$ cat src/rtl/riscv_pkg.sv
// Shared core types: word/byte-enable typedefs and the memory arbiter state encoding.
package riscv_pkg;

    typedef logic [31:0] word_t;
    typedef logic [3:0]  be_t;

    typedef enum logic [1:0] {
        IDLE,
        IMEM,
        DMEM
    } arb_state_t;

    localparam be_t BE_WORD = 4'hF;

    // A full-word access must be word aligned; partial byte-enable accesses may sit anywhere.
    function automatic logic is_misaligned(input logic [1:0] addr_lsb, input be_t be);
        return (addr_lsb != 2'b00) && (be == BE_WORD);
    endfunction

endpackage

$ cat src/rtl/bus_timeout.sv
// Bus acknowledge watchdog: counts stalled request cycles and flags expiry; TIMEOUT=0 disables it.
module bus_timeout #(
    parameter int TIMEOUT = 16
) (
    input  logic clk,
    input  logic reset,
    input  logic load,
    input  logic count_en,
    output logic expired
);

    localparam int W = (TIMEOUT > 1) ? $clog2(TIMEOUT) : 1;

    logic [W-1:0] cnt;

    // Expiry is flagged in the cycle whose stall would bring the count to TIMEOUT.
    assign expired = (TIMEOUT != 0) && count_en && (cnt == W'(TIMEOUT - 1));

    always_ff @(posedge clk) begin
        if (reset || load) begin
            cnt <= '0;
        end else if (count_en) begin
            cnt <= cnt + W'(1);
        end
    end

endmodule

$ cat src/rtl/mem_arbiter.sv
// Instruction/data port arbiter onto one shared bus, one transaction outstanding at a time.
// Define ARB_ROUND_ROBIN_EN to break simultaneous requests by last owner instead of fixed dmem priority.
module mem_arbiter
    import riscv_pkg::*;
#(
    parameter int TIMEOUT = 16
) (
    input  logic  clk,
    input  logic  reset,
    input  logic  imem_req,
    input  word_t imem_addr,
    output logic  imem_gnt,
    output logic  imem_rvalid,
    output logic  imem_error,
    output word_t imem_rdata,
    input  logic  dmem_req,
    input  logic  dmem_we,
    input  be_t   dmem_be,
    input  word_t dmem_addr,
    input  word_t dmem_wdata,
    output logic  dmem_gnt,
    output logic  dmem_rvalid,
    output logic  dmem_error,
    output word_t dmem_rdata,
    output logic  bus_req,
    output logic  bus_we,
    output be_t   bus_be,
    output word_t bus_addr,
    output word_t bus_wdata,
    input  logic  bus_ack,
    input  logic  bus_err,
    input  word_t bus_rdata
);

    arb_state_t state, state_next;
    logic       i_mis, d_mis, expired, done, tie_to_dmem;

    assign i_mis = is_misaligned(imem_addr[1:0], BE_WORD);
    assign d_mis = is_misaligned(dmem_addr[1:0], dmem_be);

`ifdef ARB_ROUND_ROBIN_EN
    logic last_dmem;
    assign tie_to_dmem = !last_dmem;

    always_ff @(posedge clk) begin
        if (reset) begin
            last_dmem <= 1'b0;
        end else if (imem_gnt || dmem_gnt) begin
            last_dmem <= dmem_gnt;
        end
    end
`else
    assign tie_to_dmem = 1'b1;
`endif

    // Misaligned accesses are granted but never leave IDLE; their error response is produced directly.
    always_comb begin
        state_next = state;
        imem_gnt   = 1'b0;
        dmem_gnt   = 1'b0;
        done       = 1'b0;
        case (state)
            IDLE: begin
                if (dmem_req && (!imem_req || tie_to_dmem)) begin
                    dmem_gnt = 1'b1;
                    if (!d_mis) state_next = DMEM;
                end else if (imem_req) begin
                    imem_gnt = 1'b1;
                    if (!i_mis) state_next = IMEM;
                end
            end
            IMEM, DMEM: begin
                if (bus_ack || expired) begin
                    done       = 1'b1;
                    state_next = IDLE;
                end
            end
            default: state_next = IDLE;
        endcase
    end

    always_ff @(posedge clk) begin
        if (reset) state <= IDLE;
        else       state <= state_next;
    end

    bus_timeout #(
        .TIMEOUT(TIMEOUT)
    ) u_timeout (
        .clk     (clk),
        .reset   (reset),
        .load    (imem_gnt || dmem_gnt),
        .count_en(bus_req && !bus_ack),
        .expired (expired)
    );

    always_ff @(posedge clk) begin
        if (reset) begin
            bus_req     <= 1'b0;
            bus_we      <= 1'b0;
            bus_be      <= '0;
            bus_addr    <= '0;
            bus_wdata   <= '0;
            imem_rvalid <= 1'b0;
            imem_error  <= 1'b0;
            imem_rdata  <= '0;
            dmem_rvalid <= 1'b0;
            dmem_error  <= 1'b0;
            dmem_rdata  <= '0;
        end else begin
            imem_rvalid <= 1'b0;
            imem_error  <= 1'b0;
            dmem_rvalid <= 1'b0;
            dmem_error  <= 1'b0;
            if (dmem_gnt) begin
                if (d_mis) begin
                    dmem_rvalid <= 1'b1;
                    dmem_error  <= 1'b1;
                    dmem_rdata  <= '0;
                end else begin
                    bus_req   <= 1'b1;
                    bus_we    <= dmem_we;
                    bus_be    <= dmem_be;
                    bus_addr  <= dmem_addr;
                    bus_wdata <= dmem_wdata;
                end
            end else if (imem_gnt) begin
                if (i_mis) begin
                    imem_rvalid <= 1'b1;
                    imem_error  <= 1'b1;
                    imem_rdata  <= '0;
                end else begin
                    bus_req   <= 1'b1;
                    bus_we    <= 1'b0;
                    bus_be    <= BE_WORD;
                    bus_addr  <= imem_addr;
                    bus_wdata <= '0;
                end
            end
            // An ack in the expiry cycle still wins and returns the bus's own data and error.
            if (done) begin
                bus_req <= 1'b0;
                if (state == IMEM) begin
                    imem_rvalid <= 1'b1;
                    imem_error  <= bus_ack ? bus_err : 1'b1;
                    imem_rdata  <= bus_ack ? bus_rdata : '0;
                end else begin
                    dmem_rvalid <= 1'b1;
                    dmem_error  <= bus_ack ? bus_err : 1'b1;
                    dmem_rdata  <= bus_ack ? bus_rdata : '0;
                end
            end
        end
    end

endmodule

$ cat config.mk
export PLATFORM = asap7
export DESIGN_NAME = mem_arbiter
export DESIGN_NICKNAME = d
export VERILOG_FILES = /design/src/rtl/riscv_pkg.sv /design/src/rtl/bus_timeout.sv /design/src/rtl/mem_arbiter.sv
export SDC_FILE = /design/constraint.sdc
export NUM_CORES = 1
export LEC_CHECK = 0
export BUFFER_PORTS_ARGS = -buffer_cell BUFx2_ASAP7_75t_R
export CORE_MARGIN = 1.5
export CORE_UTILIZATION = 50
export CORNER = TC
export CTS_CLUSTER_DIAMETER = 50
export DETAILED_ROUTE_END_ITERATION = 16
export GPL_TIMING_DRIVEN = 0
export PLACE_DENSITY = 0.81
export SLEW_MARGIN = 20
export SYNTH_ARGS = -nofsm -noshare
export SYNTH_HDL_FRONTEND = slang
export SYNTH_SLANG_ARGS = --single-unit
$ cat constraint.sdc
# times in ps, capacitances in fF
create_clock -name clk -period 600 [get_ports clk]
set_input_delay 150 -clock clk [delete_from_list [all_inputs] [get_ports clk]]
set_output_delay 150 -clock clk [all_outputs]
set_load 2 [all_outputs]
# Word level (Yosys, flattened, before mapping)
# Cells that the tools add are included.
dict set report word_totals {
  reg_bits 144
  input_bits 139
  wordCells 96
}
dict set report op_classes {
  addsub 1
  n_eq_ne 10
  muxes 57
  n_reduce_logical 15
}
# op n
set op_table {}
lappend op_table {{$mux W32} 18}
lappend op_table {{$mux W1} 29}
lappend op_table {{$mux W4} 4}
lappend op_table {{$mux W2} 5}
lappend op_table {{$ne A3 B3 Y1 const B} 3}
lappend op_table {{$eq A4 B4 Y1 const B} 2}
lappend op_table {{$ne A2 B2 Y1 const B} 3}
lappend op_table {{$reduce_bool A2 Y1} 3}
lappend op_table {{$add A4 B1 Y4 const B} 1}
lappend op_table {{$pmux W2 S2} 1}
lappend op_table {{$reduce_and A4 Y1} 1}
lappend op_table {{$reduce_or A2 Y1} 2}
lappend op_table {{$logic_and A1 B1 Y1} 3}
lappend op_table {{$logic_or A1 B1 Y1} 3}
lappend op_table {{$reduce_and A3 Y1} 1}
lappend op_table {{$eq A2 B1 Y1 const B} 1}
lappend op_table {{$eq A2 B2 Y1 const B} 1}
lappend op_table {{$logic_not A2 Y1} 1}
lappend op_table {{$logic_not A1 Y1} 1}

# Depth between registers and ports, before layout
# Gate-level depths: netlist (run 1).
dict set report depth {
  depth_word 7
  mapped_depth 8
  ltp_nobuf 5
}

# Hierarchy
# A second synthesis (run 1) with hierarchy kept.
dict set report hier_totals {
  cells_unflattened 664
  hier_area_um2 88.530
}
# module instances cells_each area_each_um2 seq_area_each_um2
set modules_own_cells {}
lappend modules_own_cells {mem_arbiter 1 643 85.585 40.824}
lappend modules_own_cells {bus_timeout 1 21 2.945 1.166}

# Worst setup path after synthesis (run 1)
# Ideal clock, no wire load.
dict set report synth_timing {
  path_kind {in2out}
  from {input dmem_req}
  to {output dmem_gnt}
  t_arrival_ps 248.4
  t_required_ps 450.0
  path_slack_ps 201.6
  path_stages 4
  path_buffers 2
  cell_sequence {BUFx6f > NAND3x2 > INVx3 > BUFx2}
}
dict set report synth_between {
  elab_chain_len 2
}
# item line_no
set synth_lines {}
lappend synth_lines {{from (decl)} mem_arbiter.sv:16} ;# input logic dmem_req,
lappend synth_lines {{$mux W1} mem_arbiter.sv:64} ;# if (dmem_req && (!imem_req || tie_to_dmem)) begin
lappend synth_lines {{$mux W1} mem_arbiter.sv:62} ;# case (state)
lappend synth_lines {{to (decl)} mem_arbiter.sv:21} ;# output logic dmem_gnt,
# No other way between the ends.

# Worst setup path in the final report (run 1)
dict set report layout_timing {
  from {register state[1]}
  to {output dmem_gnt}
}
dict set report layout_between {
  elab_chain_len 2
}
# item line_no
set layout_lines {}
lappend layout_lines {{from (decl)} mem_arbiter.sv:35} ;# arb_state_t state, state_next;
lappend layout_lines {{from (signal assigned)} mem_arbiter.sv:84} ;# else state <= state_next;
lappend layout_lines {{$logic_not A2 Y1} mem_arbiter.sv:62}
lappend layout_lines {{$mux W1} mem_arbiter.sv:62}
# No other way between the ends.

==> flow_summary_export.csv, run 1 <==
group,metric,value,unit
run_status,outcome,"finished, final reports clean",
logic_synthesis,yosys.area.top_type,"DFFHQNx1",
critical_path,crit_slowest_cell,"DFFHQNx1",
floorplanning,coreArea,179,um2
logic_synthesis,synth_nets,841,
timing,tightestPinTransition,66.4,ps
clock_tree,insertion_delay,83,ps
critical_path,cp.arrival,296,ps
place,portBuffers,277,
logic_synthesis,synth_common_cells,"INVx1 (148), DFFHQNx1 (144), NAND2x1 (69)",
critical_path,reg2reg_to,"bus_addr[23]$_SDFFE_PP0P_",
drt,viasPerCell,6.98,
critical_path,r2r_start,"state[1]$_SDFFE_PP0P_",
place,place.gp.congestion,0.568,
timing,fin_worst_skew,4.61,ps
finish,n_antenna_cell,0,
finish,areaGrowthSynthToFinish,32.6,%
drt,ant_nets,0,
global_routing,grt_pass1_vias,7247,
worst_hold_path,hp-start,"bus_addr[29]$_SDFFE_PP0P_",
critical_path,path_cells,"NAND3x2 -> INVx3 -> BUFx2 -> BUFx2",
global_routing,grt-ovfl-total,0,
clock_tree,numClockSinks,144,
drt,initialDrtViolationCount,117,
finish,nFillCells,951,
critical_path,cp_top_family,"buffers and inverters",
clock_tree,ctsHoldBuffers,0,
timing,relSlewSlack,0.793,
clock_tree,cts_buffers,17,
power_and_ir_drop,power_density,6370,nW/um2
critical_path,path_max_fanout,10,
global_routing,grt_pass1_wl,3720,um
critical_path,regToRegSetupSlack,308,ps
critical_path,critPathLaunchType,"flip-flop",
logic_synthesis,seq_area_frac_synth,0.458,
drt,drc,0,
critical_path,path_buf_inv,3,
floorplanning,io_pins,279,
clock_tree,clkTransAtPathRegs,15,ps
drt,dr_total_vias,7744,
floorplanning,dieArea,274,um2
global_routing,grt_usage,0.105,
power_and_ir_drop,peakVddDrop,2.50,mV
logic_synthesis,synthFlopType,"DFFHQNx1",
clock_tree,cts_setup_buffers,0,
floorplanning,start_util,0.514,
worst_hold_path,hp-class,"flip-flop to flip-flop",
logic_synthesis,yosysMostFrequentCell,"INVx1",
job,maxCapViolCount,0,
logic_synthesis,netlist-cell-type-count,29,
global_routing,top_usage_layer,"M2",
logic_synthesis,ys_ff_latch,144,
worst_hold_path,holdPathEnd,"bus_addr[29]$_SDFFE_PP0P_",
clock_tree,cts_buffer_depth,2,
clock_tree,cts_root_buf,"BUFx4",
finish,drive_above_1_share,0.388,
floorplanning,fp.dieH,16.5,um
logic_synthesis,synth_area_per_cell,0.131,um2
critical_path,rr_worst_depth,7,
drt,first_pass_iters,4,
global_routing,gr-usage-m2,0.220,
logic_synthesis,postSynth.asyncResetShare,0,
global_routing,use_m4,0.0696,
logic_synthesis,syn_inst,702,
critical_path,cpMostUsedCell,"BUFx2",
logic_synthesis,yosys-top-cells-area,"DFFHQNx1 (46%), AO32x1 (8.3%), AND5x1 (8.1%)",
timing,min_period,446,ps
global_routing,grt_use_m3,0.181,
drt,wl_per_cell,2.21,um
clock_tree,cts_tree,"done",
timing,rsz0062_at_grt,"no",
clock_tree,htreeDepth,4,
timing,setup_violations,0,
drt,wl,2450,um
critical_path,end_kind,"output port",
critical_path,critical_path_required,450,ps
place,dp_hpwl,1950,um
critical_path,slowest_delay,75,ps
logic_synthesis,ys_warn_count,1,
logic_synthesis,yosys.area.top_type_share,0.458,
global_routing,grt_max_degree,17,
logic_synthesis,synth_area,91.8,um2
critical_path,crit_type,"flip-flop to output port",
finish,nets,1137,
power_and_ir_drop,power.leakage,106,nW
timing,fin_crit_sh,0.743,
floorplanning,row_count,49,
worst_hold_path,hold_depth,1,
timing,hold_viol,0,
timing,fmax,2240,MHz
timing,hold_ws,58.3,ps
timing,finalSetupTns,0,ps
floorplanning,die-width,16.5,um
clock_tree,cts_resized,0,
timing,slew_viol_final,0,
## layer usage
metal  vias up  wire length [um]
M3         625              1020
M6           0                 0
M4         161               394
M1        3027                 -
M7           -                 0
M5           2               167
M2        3929               871
## state kept, by name (all words and copies together), names as in the netlist
| signal | count |
|---|---|
| bus_addr | 32 |
| bus_req | 1 |
| u_timeout.cnt | 4 |
| bus_we | 1 |
| bus_be | 4 |
| imem_rdata | 32 |
| bus_wdata | 32 |
| state | 2 |
| imem_error | 1 |
| imem_rvalid | 1 |
| dmem_rvalid | 1 |
| dmem_error | 1 |
| dmem_rdata | 32 |
## cells by family (layout without fill, tap and decap cells)
kind of cell | Yosys count | in the layout | share of synthesized area
AND/OR/NAND/NOR | 195 | 195 | 0.215
buffers and inverters | 217 | 526 | 0.129
XOR/XNOR | 1 | 1 | 0.00175
flip-flops | 144 | 144 | 0.458
AO/OA/AOI/OAI | 145 | 145 | 0.198
## report_power, final
part	internal, mW	switching (mW)	total, mW
combinational	0.0562	0.0693	0.126
sequential	0.308	0.0102	0.318
clock	0.213	0.118	0.331
total	0.578	0.197	0.775
## cell type report
class                      count  area [um2]  share of cell area
multi-input combinational    341        38.0               0.312
tap                           98        2.86              0.0235
timing repair buffer         277        20.2               0.166
clock buffer                  27        5.95              0.0489
inverter                     149        6.55              0.0538
sequential                   144        42.0               0.345
buffer                        68        5.25              0.0431
clock inverter                 5       0.919             0.00755
## per-stage QoR
| stage | util | cells | total power [mW] | cell area (um2) | setup WS [ps] |
|---|---|---|---|---|---|
| floorplan | - | 702 | 0.406 | 91.8 | 202 |
| global placement | 0.643 | 1077 | 0.452 | 115 | 158 |
| detailed placement | 0.643 | 1077 | 0.453 | 115 | 158 |
| CTS | 0.681 | 1109 | 0.778 | 122 | 152 |
| global route | 0.681 | 1109 | 0.793 | 122 | 144 |
| finish | 0.681 | 1109 | 0.775 | 122 | 154 |
## worst register-to-register path: stages, from the launching register on
cell      delay, ps
DFFHQNx1         75
NAND3x2          42
INVx3            22
NAND3x2          28
BUFx6f           30
BUFx3            27
AND5x1           45
AOI211x1         13
## how the worst max path moves through the flow
stage	startpoint	to	slack, ps	cells after the start
2_1_floorplan	dmem_req	dmem_gnt	202	4
5_1_grt	state[1]$_SDFFE_PP0P_	dmem_gnt	144	4
3_3_place_gp	dmem_req	dmem_gnt	158	5
6_report	state[1]$_SDFFE_PP0P_	dmem_gnt	154	4
4_1_cts	state[1]$_SDFFE_PP0P_	dmem_gnt	152	4
3_5_place_dp	dmem_req	dmem_gnt	158	5
## cell usage in the layout, fill, tap and decap left out, types with 4 or more instances in the layout
| master | count |
|---|---|
| BUFx10 | 19 |
| NOR2x1 | 35 |
| AO32x1 | 65 |
| BUFx24 | 4 |
| DFFHQNx1 | 144 |
| AND5x1 | 64 |
| OA21x2 | 4 |
| AOI211x1 | 33 |
| INVx1 | 148 |
| BUFx3 | 7 |
| BUFx2 | 338 |
| NAND2x1 | 69 |
| AOI221x1 | 4 |
| AND3x1 | 10 |
| AO21x1 | 34 |
(Power assumes the default switching activity.)
==> run 2, diff against run 1 <==
--- a/config.mk
+++ b/config.mk
@@ -5,6 +5,7 @@
 export SDC_FILE = /design/constraint.sdc
 export NUM_CORES = 1
 export LEC_CHECK = 0
+export ABC_AREA = 1
 export BUFFER_PORTS_ARGS = -buffer_cell BUFx2_ASAP7_75t_R
 export CORE_MARGIN = 1.5
 export CORE_UTILIZATION = 50
@@ -12,7 +13,7 @@
 export CTS_CLUSTER_DIAMETER = 50
 export DETAILED_ROUTE_END_ITERATION = 16
 export GPL_TIMING_DRIVEN = 0
-export PLACE_DENSITY = 0.81
+export PLACE_DENSITY = 0.78
 export SLEW_MARGIN = 20
 export SYNTH_ARGS = -nofsm -noshare
 export SYNTH_HDL_FRONTEND = slang
==> constraint.sdc (replaced) <==
# times in ps, capacitances in fF
create_clock -name clk -period 415 [get_ports clk]
set_input_delay 103.75 -clock clk [delete_from_list [all_inputs] [get_ports clk]]
set_output_delay 103.75 -clock clk [all_outputs]
set_load 2 [all_outputs]
==> run 2 against run 1 <==
  * Total power is 58% higher
  * Synthesized cell count up 46%
  * Sequential cell count did not move
  * Global-route usage grew 0.16 points
==> flow_summary_export.csv, run 2 <==
group,metric,value,unit
clock_tree,cts_tree,"done",
logic_synthesis,postSynth.asyncResetShare,0,
clock_tree,cts_root_buf,"BUFx4",
logic_synthesis,netlist-cell-type-count,22,
logic_synthesis,yosysMostFrequentCell,"NAND2x1",
critical_path,slowest_delay,78,ps
clock_tree,insertion_delay,83,ps
logic_synthesis,synthFlopType,"DFFHQNx1",
clock_tree,clkTransAtPathRegs,16,ps
logic_synthesis,yosys-top-cells-area,"DFFHQNx1 (34%), NAND2x1 (15%), AOI21x1 (13%)",
floorplanning,dieArea,347,um2
clock_tree,numClockSinks,144,
finish,most-common-layout-cells,"BUFx2 (347), NAND2x1 (209), INVx1 (148)",
logic_synthesis,synth_area,122,um2
drt,drc,0,
finish,final_core_util,0.630,
power_and_ir_drop,power_density,8110,nW/um2
floorplanning,start_util,0.508,
timing,relSlewSlack,0.648,
drt,wl_per_cell,2.12,um
floorplanning,fp.dieH,18.6,um
logic_synthesis,synth_area_per_cell,0.119,um2
critical_path,crit_type,"flip-flop to output port",
logic_synthesis,synth_nets,1162,
global_routing,grt_pass1_wl,4700,um
critical_path,cp.arrival,286,ps
finish,stdcell_count,1445,
logic_synthesis,seq_area_frac_synth,0.344,
global_routing,grt_usage,0.106,
timing,hold_viol,0,
finish,nets,1457,
power_and_ir_drop,peakVddDrop,3.36,mV
place,portBuffers,276,
drt,viasPerCell,6.58,
drt,wl,3060,um
timing,min_period,389,ps
timing,slew_viol_final,0,
finish,layout_commonest_cell,"BUFx2",
clock_tree,cts_buffers,17,
critical_path,path_max_fanout,8,
place,dp.cells,1413,
logic_synthesis,ys_warn_count,1,
worst_hold_path,hp-class,"input port to flip-flop",
timing,tightestPinTransition,113,ps
drt,ant_nets,0,
timing,rsz0062_at_grt,"no",
timing,fin_worst_skew,5.22,ps
timing,fin_crit_sh,0.938,
logic_synthesis,syn_inst,1023,
drt,first_pass_iters,4,
place,dp_hpwl,2440,um
critical_path,crit_slowest_cell,"DFFHQNx2",
finish,drive_above_1_share,0.356,
logic_synthesis,synth_common_cells,"NAND2x1 (209), INVx1 (148), DFFHQNx1 (144)",
logic_synthesis,yosys.area.top_type,"DFFHQNx1",
run_status,outcome,"finished, final reports clean",
timing,hold_ws,44.5,ps
floorplanning,coreArea,240,um2
global_routing,grt-ovfl-total,0,
timing,setup_violations,0,
worst_hold_path,hold_depth,3,
global_routing,grt_pass1_vias,9091,
drt,initialDrtViolationCount,160,
place,place.gp.congestion,0.556,
logic_synthesis,ys_ff_latch,144,
floorplanning,row_count,57,
floorplanning,io_pins,279,
finish,n_antenna_cell,0,
floorplanning,die-width,18.6,um
critical_path,critPathLaunchType,"flip-flop",
power_and_ir_drop,power.leakage,140,nW
global_routing,grt_max_degree,18,
critical_path,rr_worst_depth,9,
critical_path,path_cells,"NAND2x2 -> BUFx3 -> NOR2x1 -> AND2x2 -> BUFx2",
clock_tree,htreeDepth,4,
finish,areaGrowthSynthToFinish,24.0,%
drt,dr_total_vias,9510,
clock_tree,ctsHoldBuffers,0,
timing,fmax,2570,MHz
critical_path,critical_path_required,311,ps
job,maxCapViolCount,0,
critical_path,end_kind,"output port",
logic_synthesis,yosys.area.top_type_share,0.344,
clock_tree,cts_buffer_depth,2,
[run 2: worst max-delay path: cells and delay by family (launching register included)]
| family | cells | cell delay (ps) |
|---|---|---|
| flip-flops | 1 | 78 |
| AND/OR/NAND/NOR | 3 | 71 |
| buffers and inverters | 2 | 52 |
[run 2: repair_timing]
action | CTS | global route
resized for setup | 2 | 0
pin swaps | 1 | 0
setup buffers | 2 | 0
endpoints found under the setup margin | 1 | 1
[run 2: cell type report]
cell class | instances | area (um2)
clock inverter | 8 | 0.758
sequential | 144 | 42.0
buffer | 75 | 5.57
fill | 1375 | 88.8
clock buffer | 24 | 5.02
inverter | 151 | 6.65
multi-input combinational | 651 | 67.7
tap | 114 | 3.32
timing repair buffer | 278 | 20.3
[run 2: through the flow]
step	power, mW	area, um2	setup slack (ps)	setup TNS [ps]
floorplan	0.720	122	70.5	0
global placement	0.800	146	-4.28	-4.28
detailed placement	0.802	146	-5.55	-5.55
CTS	1.23	151	3.47	0
global route	1.26	151	15.6	0
finish	1.23	151	25.6	0
[run 2: power by group]
part / total [mW] / internal (mW) / switching, mW
Clock: 0.440 / 0.262 / 0.178
Combinational: 0.326 / 0.123 / 0.203
Sequential: 0.462 / 0.452 / 0.00926
Total: 1.23 / 0.837 / 0.390
[run 2: worst paths after layout]
| check | startpoint | endpoint | slack [ps] |
|---|---|---|---|
| worst max-delay path | state[0]$_SDFFE_PP0P_ | imem_gnt | 26 |
| worst min-delay path | dmem_be[3] | bus_be[3]$_SDFFE_PP0P_ | 44 |
| worst max register to register | state[0]$_SDFFE_PP0P_ | bus_wdata[26]$_SDFFE_PP0P_ | 49 |
| worst min register to register | bus_be[3]$_SDFFE_PP0P_ | bus_be[3]$_SDFFE_PP0P_ | 61 |
[run 2: per-layer routing]
metal	GRT usage	wire length [um]
M7	0	0
M5	0.0440	213
M2	0.233	1130
M4	0.0491	345
M6	0	0
M3	0.198	1370
[run 2: cells by family (layout without fill, tap and decap cells)]
logic type / count (synthesis) / count (layout) / share of synthesized area
xor gates and xnor gates: 1 / 1 / 0.00131
and+or+nand+nor: 405 / 405 / 0.332
DFF: 144 / 144 / 0.344
buffers and inverters: 228 / 536 / 0.101
AOI/OAI and AO/OA: 245 / 245 / 0.222
==> run 3, diff against run 2 <==
--- a/config.mk
+++ b/config.mk
@@ -7,13 +7,15 @@
 export LEC_CHECK = 0
 export ABC_AREA = 1
 export BUFFER_PORTS_ARGS = -buffer_cell BUFx2_ASAP7_75t_R
+export CELL_PAD_IN_SITES_DETAIL_PLACEMENT = 0
+export CELL_PAD_IN_SITES_GLOBAL_PLACEMENT = 1
 export CORE_MARGIN = 1.5
-export CORE_UTILIZATION = 50
+export CORE_UTILIZATION = 41
 export CORNER = TC
 export CTS_CLUSTER_DIAMETER = 50
 export DETAILED_ROUTE_END_ITERATION = 16
 export GPL_TIMING_DRIVEN = 0
-export PLACE_DENSITY = 0.78
+export PLACE_DENSITY_LB_ADDON = 0.1
 export SLEW_MARGIN = 20
 export SYNTH_ARGS = -nofsm -noshare
 export SYNTH_HDL_FRONTEND = slang
==> run 3 against run 2 <==
  * Cell count increased by 0.83%
  * First-iteration DRC count down 8.1%
  * Non-clock buffer count unchanged
  * Critical path type unchanged
==> flow_summary_export.csv, run 3 (synthesis gave the netlist of run 2 again) <==
group,metric,value,unit
critical_path,path_max_fanout,8,
floorplanning,start_util,0.417,
drt,wl_per_cell,2.15,um
drt,first_pass_iters,3,
drt,ant_nets,0,
drt,dr_total_vias,9320,
job,maxCapViolCount,0,
finish,drive_above_1_share,0.356,
power_and_ir_drop,power_density,7840,nW/um2
finish,nets,1457,
power_and_ir_drop,finalPower,1.19,mW
finish,stdcell_count,1457,
drt,wl_m3,1290,um
clock_tree,insertion_delay,87,ps
worst_hold_path,hp-class,"input port to flip-flop",
floorplanning,io_pins,279,
timing,setup_violations,0,
finish,areaGrowthSynthToFinish,24.1,%
timing,slew_viol_final,0,
place,post-place-ws,-9.30,ps
critical_path,critPathLaunchType,"flip-flop",
finish,stdcell_area,152,um2
drt,wl,3130,um
drt,wl_m4,314,um
clock_tree,cts_root_buf,"BUFx4",
critical_path,critical_path_required,311,ps
timing,hold_viol,0,
worst_hold_path,hold_depth,3,
power_and_ir_drop,power.leakage,138,nW
place,dp_hpwl,2460,um
timing,setup_slack,23.7,ps
finish,n_antenna_cell,0,
critical_path,rr_worst_depth,9,
place,portBuffers,276,
floorplanning,fp.dieH,20.3,um
place,dp.cells,1425,
timing,tightestPinTransition,112,ps
clock_tree,clkTransAtPathRegs,16,ps
timing,rsz0062_at_grt,"no",
floorplanning,coreArea,293,um2
run_status,outcome,"finished, final reports clean",
drt,drc,0,
clock_tree,numClockSinks,144,
global_routing,grt_pass1_vias,8897,
global_routing,grt_usage,0.0911,
timing,hold_ws,42.5,ps
place,place.gp.congestion,0.545,
finish,most-common-layout-cells,"BUFx2 (344), NAND2x1 (209), INVx1 (148)",
drt,viasPerCell,6.40,
timing,finalSetupTns,0,ps
timing,min_period,391,ps
critical_path,cp.arrival,288,ps
global_routing,grt-ovfl-total,0,
drt,initialDrtViolationCount,147,
floorplanning,die-width,20.3,um
timing,fin_worst_skew,7.00,ps
timing,fin_crit_sh,0.943,
clock_tree,cts_tree,"done",
timing,fmax,2560,MHz
timing,relSlewSlack,0.651,
global_routing,grt_pass1_wl,4710,um
floorplanning,row_count,63,
critical_path,end_kind,"output port",
finish,final_core_util,0.517,
global_routing,grt_max_degree,27,
clock_tree,htreeDepth,4,
critical_path,crit_type,"flip-flop to output port",
finish,layout_commonest_cell,"BUFx2",
drt,wl_m2,1300,um
place,placed_cell_area,146,um2
power_and_ir_drop,peakVddDrop,2.83,mV
clock_tree,cts_buffer_depth,2,
clock_tree,cts_buffers,17,
floorplanning,dieArea,410,um2
## run 3: repair_timing
action,CTS,global route
gates resized for setup,2,0
endpoints found under the setup margin,1,0
setup buffers,2,0
endpoints found under the hold margin,0,0
hold buffers,0,0
## run 3: layout make-up
cell class	instances	area, um2
clock buffers	19	3.92
clock inverters	13	1.63
well taps	126	3.67
repair buffers	278	20.3
flip-flops and latches	144	42.0
inverters	151	6.65
fillers	1751	142
multi-input cells	651	67.7
plain buffers	75	5.57
## run 3: worst paths after layout
check,from,endpoint,slack [ps]
worst max-delay path,state[0]$_SDFFE_PP0P_,imem_gnt,24
worst min-delay path,dmem_be[3],bus_be[3]$_SDFFE_PP0P_,42
worst max register to register,state[0]$_SDFFE_PP0P_,bus_addr[3]$_SDFFE_PP0P_,38
worst min register to register,bus_be[3]$_SDFFE_PP0P_,bus_be[3]$_SDFFE_PP0P_,60
## run 3: where the power goes
part | leakage (nW) | switching [mW] | internal (mW)
logic | 99.2 | 0.203 | 0.123
clock network | 7.34 | 0.187 | 0.214
registers | 31.9 | 0.00901 | 0.452
total | 138 | 0.399 | 0.789
## run 3: per-layer routing
layer  global-route usage  up-vias
M1                      -     3820
M2                  0.209     4809
M3                  0.160      498
M4                 0.0420      191
M5                 0.0397        2
M6                      0        0
M7                      0        -
## run 3: worst max-delay path: stages (launching register included)
cell,delay (ps)
DFFHQNx2,77
NAND2x2,24
BUFx3,31
NOR2x1,22
AND2x2,25
BUFx2,22
